==> src/rtl/fft64_pkg.sv <==
// Shared constants and types for the fft64 spectrum-analysis slice.
// Widths follow the fft64 output format (11-bit signed bins, 64 per frame).
package fft64_pkg;

   localparam int FFT_N  = 64;
   localparam int FFT_DW = 11;
   localparam int FFT_IW = 6;
   localparam int PWR_W  = 2*FFT_DW;
   localparam int EN_W   = PWR_W+FFT_IW;

   typedef logic signed [FFT_DW-1:0] sample_t;
   typedef logic [PWR_W-1:0]         pwr_t;
   typedef logic [EN_W-1:0]          en_t;

endpackage

==> src/rtl/fft64_cmag2.sv <==
// Registered squared magnitude of one complex bin.
// Carries the bin index and valid alongside the power, latency 1.
module fft64_cmag2
   import fft64_pkg::*;
#(
   parameter  int DW = FFT_DW,
   parameter  int IW = FFT_IW,
   localparam int PW = 2*DW
) (
   input  logic                 CLK,
   input  logic                 RST,
   input  logic                 valid_i,
   input  logic signed [DW-1:0] xr,
   input  logic signed [DW-1:0] xi,
   input  logic [IW-1:0]        idx_i,
   output logic [PW-1:0]        pwr_o,
   output logic                 valid_o,
   output logic [IW-1:0]        idx_o
);

   logic signed [PW-1:0] xr_w;
   logic signed [PW-1:0] xi_w;
   logic [PW-1:0]        pwr_d;

   assign xr_w  = {{DW{xr[DW-1]}}, xr};
   assign xi_w  = {{DW{xi[DW-1]}}, xi};
   // (-2^(DW-1))^2 * 2 = 2^(2DW-1): the top bit is a magnitude bit here
   assign pwr_d = xr_w*xr_w + xi_w*xi_w;

   // stage-1 register: power, index and valid move together
   always_ff @(posedge CLK or negedge RST) begin
      if (!RST) begin
         valid_o <= 1'b0;
         pwr_o   <= '0;
         idx_o   <= '0;
      end else begin
         valid_o <= valid_i;
         if (valid_i) begin
            pwr_o <= pwr_d;
            idx_o <= idx_i;
         end
      end
   end

endmodule

==> src/rtl/fft64_peak_detect.sv <==
// Per-frame peak bin, peak power and total energy of the fft64 stream.
// FFT_PEAK_THRESH_EN adds a count of bins whose power exceeds thresh.
module fft64_peak_detect
   import fft64_pkg::*;
#(
   parameter  int DW    = FFT_DW,
   parameter  int NBINS = FFT_N,
   parameter  int IW    = FFT_IW,
   localparam int PW    = 2*DW,
   localparam int EW    = PW+IW
) (
   input  logic                 CLK,
   input  logic                 RST,
   input  logic                 valid_i,
   input  logic signed [DW-1:0] xr,
   input  logic signed [DW-1:0] xi,
   input  logic [PW-1:0]        thresh,
   output logic                 peak_valid,
   output logic [IW-1:0]        peak_idx,
   output logic [PW-1:0]        peak_pwr,
   output logic [EW-1:0]        frame_energy,
   output logic [IW:0]          above_cnt
);

   localparam logic [IW-1:0] LAST = IW'(NBINS-1);

   logic [IW-1:0] bin_cnt;
   logic [PW-1:0] s1_pwr;
   logic          s1_valid;
   logic [IW-1:0] s1_idx;
   logic          s1_first;

   logic [PW-1:0] run_max;
   logic [IW-1:0] run_idx;
   logic [EW-1:0] run_en;
   logic          s2_last;

   logic [PW-1:0] nxt_max;
   logic [IW-1:0] nxt_idx;
   logic [EW-1:0] nxt_en;

   // arrival-order bin numbering; gaps simply hold the count
   always_ff @(posedge CLK or negedge RST) begin
      if (!RST)
         bin_cnt <= '0;
      else if (valid_i)
         bin_cnt <= bin_cnt + 1'b1;
   end

   fft64_cmag2 #(
      .DW (DW),
      .IW (IW)
   ) u_cmag2 (
      .CLK     (CLK),
      .RST     (RST),
      .valid_i (valid_i),
      .xr      (xr),
      .xi      (xi),
      .idx_i   (bin_cnt),
      .pwr_o   (s1_pwr),
      .valid_o (s1_valid),
      .idx_o   (s1_idx)
   );

   assign s1_first = (s1_idx == '0);

   // bin 0 restarts the frame; later bins replace only on strictly greater
   always_comb begin
      nxt_max = run_max;
      nxt_idx = run_idx;
      nxt_en  = run_en;
      unique case (1'b1)
         s1_first: begin
            nxt_max = s1_pwr;
            nxt_idx = '0;
            nxt_en  = EW'(s1_pwr);
         end
         default: begin
            if (s1_pwr > run_max) begin
               nxt_max = s1_pwr;
               nxt_idx = s1_idx;
            end
            nxt_en = run_en + EW'(s1_pwr);
         end
      endcase
   end

   // stage-2 running state plus a flag marking the frame's final bin
   always_ff @(posedge CLK or negedge RST) begin
      if (!RST) begin
         run_max <= '0;
         run_idx <= '0;
         run_en  <= '0;
         s2_last <= 1'b0;
      end else begin
         s2_last <= s1_valid && (s1_idx == LAST);
         if (s1_valid) begin
            run_max <= nxt_max;
            run_idx <= nxt_idx;
            run_en  <= nxt_en;
         end
      end
   end

   // result registers hold until the next frame completes
   always_ff @(posedge CLK or negedge RST) begin
      if (!RST) begin
         peak_valid   <= 1'b0;
         peak_idx     <= '0;
         peak_pwr     <= '0;
         frame_energy <= '0;
      end else begin
         peak_valid <= s2_last;
         if (s2_last) begin
            peak_idx     <= run_idx;
            peak_pwr     <= run_max;
            frame_energy <= run_en;
         end
      end
   end

`ifdef FFT_PEAK_THRESH_EN
   logic [PW-1:0] s1_thr;
   logic          s1_hit;
   logic [IW:0]   run_ac;
   logic [IW:0]   nxt_ac;

   assign s1_hit = (s1_pwr > s1_thr);

   // thresh travels with its bin so the compare uses the same-cycle value
   always_ff @(posedge CLK or negedge RST) begin
      if (!RST)
         s1_thr <= '0;
      else if (valid_i)
         s1_thr <= thresh;
   end

   // bin 0 restarts the count
   always_comb begin
      nxt_ac = run_ac + (IW+1)'(s1_hit);
      if (s1_first)
         nxt_ac = (IW+1)'(s1_hit);
   end

   // running count and its copy at frame end
   always_ff @(posedge CLK or negedge RST) begin
      if (!RST) begin
         run_ac    <= '0;
         above_cnt <= '0;
      end else begin
         if (s1_valid)
            run_ac <= nxt_ac;
         if (s2_last)
            above_cnt <= run_ac;
      end
   end
`else
   logic unused_thresh;

   assign unused_thresh = ^thresh;
   assign above_cnt     = '0;
`endif

endmodule

==> config.mk <==
export PLATFORM = asap7
export DESIGN_NAME = fft64_peak_detect
export DESIGN_NICKNAME = d
export VERILOG_FILES = /design/src/rtl/fft64_pkg.sv /design/src/rtl/fft64_cmag2.sv /design/src/rtl/fft64_peak_detect.sv
export SDC_FILE = /design/constraint.sdc
export NUM_CORES = 1
export LEC_CHECK = 0
export BUFFER_PORTS_ARGS = -buffer_cell BUFx2_ASAP7_75t_R
export CORE_MARGIN = 0.75
export CORE_UTILIZATION = 56
export CORNER = BC
export DETAILED_ROUTE_END_ITERATION = 10
export GPL_ROUTABILITY_DRIVEN = 0
export GPL_TIMING_DRIVEN = 0
export PLACE_DENSITY_LB_ADDON = 0.15
export SYNTH_ARGS = -nofsm -noshare
export SYNTH_HDL_FRONTEND = slang
export SYNTH_HIERARCHICAL = 1
export SYNTH_MINIMUM_KEEP_SIZE = 0
export SYNTH_SLANG_ARGS = --single-unit
==> constraint.sdc <==
# times in ps, capacitances in fF
create_clock -name CLK -period 2220 [get_ports CLK]
set_input_delay 333 -clock CLK [delete_from_list [all_inputs] [get_ports CLK]]
set_output_delay 333 -clock CLK [all_outputs]
set_load 0.5 [all_outputs]
# [Yosys cells after proc, flatten, opt, wreduce, memory -nomap -nowiden]
# Cells that the tools add are included.
[op_classes] mux=5 n_lt_le_gt_ge=1 n_mul=2 n_eq_ne=1 reduce_logical=4 add_sub_neg=3
[ops] cell="multiplier 11 x 11 -> 22 bit" count=2
[ops] cell="two-way mux 22 bit" count=2
[ops] cell="adder 28 x 22 -> 28 bit" count=1
[ops] cell="two-way mux 28 bit" count=1
[ops] cell="adder 22 bit" count=1
[ops] cell="greater-than comparator 22 bit" count=1
[ops] cell="two-way mux 6 bit" count=2
[ops] cell="adder 6 x 1 -> 6 bit, second input constant" count=1
[ops] cell="equality test 6 bit, second input constant" count=1
[ops] cell="logical NOT 6 bit" count=1
[ops] cell="AND reduction 2 bit" count=1
[ops] cell="nonzero test 2 bit" count=1
[ops] cell="logical AND 1 bit" count=1
[totals] ff_bits=149 output_inout_bits=64

# [Logic depth before layout (Yosys ltp)]
[logic_depth] ltp_word=3 ltp_mapped=28 mapped_depth_nobuf=25

# [Cells and area by module]
# Netlist, hierarchy kept.
[by_module_without_submodules] mod="fft64_cmag2" area_per_inst_um2=136.425 seq_area_each_um2=10.993 instances=1 cells_per_inst=1187
[by_module_without_submodules] mod="fft64_peak_detect" area_per_inst_um2=116.932 seq_area_each_um2=45.490 instances=1 cells_per_inst=884

# [Worst setup path before layout]
# No wires, ideal clock.
[synth_timing] kind="input port to flip-flop" start="input xi[10]" end="register u_cmag2.pwr_o[21]" slack_ps=1242.6 arrival_ps=962.4 n_path_buf=3 cell_stages=22 setup_ps=15.0 path_cell_list="BUFx2 -> BUFx2 -> BUFx2 -> NAND2x1 -> INVx1 -> FAx1 -> FAx1 -> FAx1 -> INVx1 -> FAx1 -> INVx1 -> FAx1 -> FAx1 -> XNOR2x2 -> XNOR2x2 -> XNOR2x2 -> XNOR2x2 -> XNOR2x1 -> XNOR2x2 -> XNOR2x2 -> XNOR2x1 -> AOI21x1"
[synth_via] elab_chain_cells=2
[synth_rtl] item="start, declared" line_no="fft64_peak_detect.sv:16" source="input logic signed [DW-1:0] xi,"
[synth_rtl] item="multiplier 11 x 11 -> 22 bit" line_no="fft64_cmag2.sv:28" source="assign pwr_d = xr_w*xr_w + xi_w*xi_w;"
[synth_rtl] item="adder 22 bit" line_no="fft64_cmag2.sv:28"
[synth_rtl] item="end signal, assigned" line_no="fft64_cmag2.sv:39" source="pwr_o <= pwr_d;"
[synth_rtl] item="end, declared" line_no="fft64_cmag2.sv:16" source="output logic [PW-1:0] pwr_o,"
# Every way passes these cells.
# A chain may end at the register's enable or synchronous reset.

# [Worst setup path after layout]
[layout_timing] start="input xi[4]" end="register u_cmag2.pwr_o[21]"
# The elaborated chain is that of the path after synthesis.

==> impl_metrics.env <==
export IMPL_grt_first_pass_wirelength_um=8637
export IMPL_period_minus_slack_ps=997.9
export IMPL_syn_to_final_growth_pct=8.695
export IMPL_reg2reg_to="run_en[24]"
export IMPL_fin_skew_ps=4.654
export IMPL_final_antenna_net_count=0
export IMPL_syn_area_per_cell_um2=0.1223
export IMPL_critPathSlowestCell="FAx1"
export IMPL_yosysTopAreaCell="DFFASRHQNx1"
export IMPL_path_common_cell="FAx1"
export IMPL_die_h_um=22.77
export IMPL_path_clk_slew_ps=12
export IMPL_rr_worst_depth=12
export IMPL_netlist_instances=2071
export IMPL_rrSetupSlack_ps=1884
export IMPL_worstPathRequired_ps=2266
export IMPL_rsz0062_at_grt="no"
export IMPL_worst_path_max_fanout=10
export IMPL_wl_per_cell_um=2.186
export IMPL_slew_violations=0
export IMPL_slew_headroom_pct=52.04
export IMPL_num_antenna_cells=0
export IMPL_outcome="finished clean"
export IMPL_dieArea_um2=518.5
export IMPL_timing_final_crit_share_pct=44.95
export IMPL_synthArstFlopShare_pct=100.0
export IMPL_cts_root_buffer="BUFx4"
export IMPL_hpwl_um=4562
export IMPL_track_usage_pct=13.07
export IMPL_grt_max_degree=55
export IMPL_critPathKind="in2reg"
export IMPL_start_util_pct=56.69
export IMPL_first_global_vias=16840
export IMPL_nets=2524
export IMPL_viasPerCell=7.286
export IMPL_cp_start_kind="primary input"
export IMPL_drive_gt1_share_pct=37.04
export IMPL_yosysUniqueCellTypes=49
export IMPL_routed_wl_um=5427
export IMPL_drtPass1Iterations=4
export IMPL_syn_area_um2=253.4
export IMPL_fmax_ghz=1.002
export IMPL_drc_errors=0
export IMPL_hold_end="peak_idx[4]"
export IMPL_ys_warn_count=33
export IMPL_cts_tree="done"
export IMPL_endpoint_kind="flop"
export IMPL_post_place_cells=2451
export IMPL_crit_family="adder cells"
export IMPL_portBuffers=69
export IMPL_hold_depth=2
export IMPL_dr_first_iter_drc_count=375
export IMPL_h_tree_depth=4
export IMPL_layout_cells_non_filler=2483
export IMPL_path_buf_inv=10
export IMPL_dieWidth_um=22.77
export IMPL_synth_ff_type="DFFASRHQNx1"
export IMPL_ios=111
export IMPL_critical_path_max_stage_delay_ps=68
export IMPL_worst_slew_pin_slew_ps=153.5
export IMPL_hold_violations=0
export IMPL_setup_viol=0
export IMPL_worstSkewPairLatency_ps=65
export IMPL_netlist_top_cells_area="DFFASRHQNx1, FAx1, XNOR2x2"
export IMPL_cts_sinks=149
export IMPL_coreArea_um2=446.9
export IMPL_hp_class="reg2reg"
export IMPL_maxCapViolCount=0
export IMPL_cp_arrival_ps=1044
export IMPL_cts_setup_buffers=0
export IMPL_postCtsHoldBufs=0
export IMPL_yosysSeqAreaShare_pct=22.29
export IMPL_cts_resized=0
export IMPL_hold_start="run_idx[4]"
export IMPL_ys_ff_latch=149
export IMPL_r2r_start="u_cmag2/pwr_o[0]"
export IMPL_numCtsBuffers=17
export IMPL_vias=18090
export IMPL_overflow=0
export IMPL_cts_buffer_depth=2
export IMPL_tns_ps=0
export IMPL_synth_top_area_share_pct=22.29
export IMPL_rows=78
## cells in the mapped netlist, drive strengths merged (2+ instances only)
cell type,count
AO22,20
XNOR2,142
OA211,36
NOR2,36
OA22,6
NAND2,181
AOI22,8
AOI21,28
DFFASRHQN,149
AOI211,7
INV,409
OAI22,6
OA222,4
OA21,140
XOR2,46
FA,163
OR4,9
AO31,3
AND3,67
AO21,94
AND5,5
BUF,124
OA31,3
AO32,25
NOR3,6
OR3,40
NAND3,3
AND2,159
AO211,4
OAI21,28
MAJ,56
OR2,27
AO221,14
OA221,3
TIEHI,2
AND4,16
## worst max path at each step
stage / startpoint / end / slack, ps / depth (start not counted)
after global routing: xi[4] / u_cmag2/pwr_o[21] / 1194 / 28
after CTS: xi[4] / u_cmag2/pwr_o[21] / 1226 / 28
after floorplan: xi[10] / u_cmag2/pwr_o[21] / 1243 / 22
final: xi[4] / u_cmag2/pwr_o[21] / 1222 / 28
after global placement: xi[4] / u_cmag2/pwr_o[21] / 1171 / 28
after detailed placement: xi[4] / u_cmag2/pwr_o[21] / 1163 / 28
## cells in the final DEF, fill, tap and decap left out, drive strengths merged, types with 20 or more instances in the layout
master	synthesis	routed
INV	409	417
AOI21	28	28
AND3	67	67
DFFASRHQN	149	149
AND2	159	159
AO21	94	94
FA	163	163
XOR2	46	46
AO22	20	20
OR3	40	40
OAI21	28	28
TIEHI	2	149
XNOR2	142	142
MAJ	56	56
NOR2	36	36
OA211	36	36
BUF	124	218
NAND2	181	181
OA21	140	140
AO32	25	25
OR2	27	27
## worst min-delay path, stage by stage (launching register included)
cell and delay, ps:
DFFASRHQNx1 38, INVx1 7, OA21x2 16
## cells by family after synthesis
group           after synthesis  synth area share [%]
compound gates              430                 19.30
fa+ha+maj                   219                 16.03
flops                       149                 22.29
other cells                   3               0.05179
xor+xnor                    188                 11.93
buf+inv                     533                 10.95
simple gates                549                 19.45
## sequential cells by signal (all words and copies together) (netlist names)
register         cells
peak_idx             6
peak_valid           1
s2_last              1
peak_pwr            22
run_idx              6
frame_energy        28
run_max             22
run_en              28
u_cmag2/valid_o      1
u_cmag2/idx_o        6
u_cmag2/pwr_o       22
bin_cnt              6
## per-layer routing
| metal | routed length [um] | up-vias | track usage (%) |
|---|---|---|---|
| M1 | - | 6549 | - |
| M2 | 1822 | 10430 | 28.01 |
| M3 | 3081 | 1002 | 30.68 |
| M4 | 380 | 115 | 1.620 |
| M5 | 143 | 0 | 2.588 |
| M6 | 0 | 0 | 0 |
| M7 | 0 | - | 0 |
## through the flow
stage	area, um^2	setup WS (ps)	utilization, %	hold WS [ps]
global placement	269.6	1171	60.33	46.06
finish	275.4	1222	61.62	45.95
floorplan	260.0	1243	-	44.90
detailed placement	270.3	1163	60.48	46.60
CTS	275.4	1226	61.62	45.46
global route	275.4	1194	61.62	47.57
## layout make-up
class                   count  area [um^2]
fillers                  2495        171.5
multi-input cells        1386        169.0
flip-flops and latches    149        56.48
inverters                 409        17.98
plain buffers             124        9.769
tie cells                 156        6.823
repair buffers             71        5.686
well taps                 156        4.549
clock buffers              23        4.068
clock inverters             9        1.035
Power is not shown: default switching activity piles up to over one toggle a cycle in this logic, so the estimate is an artifact.
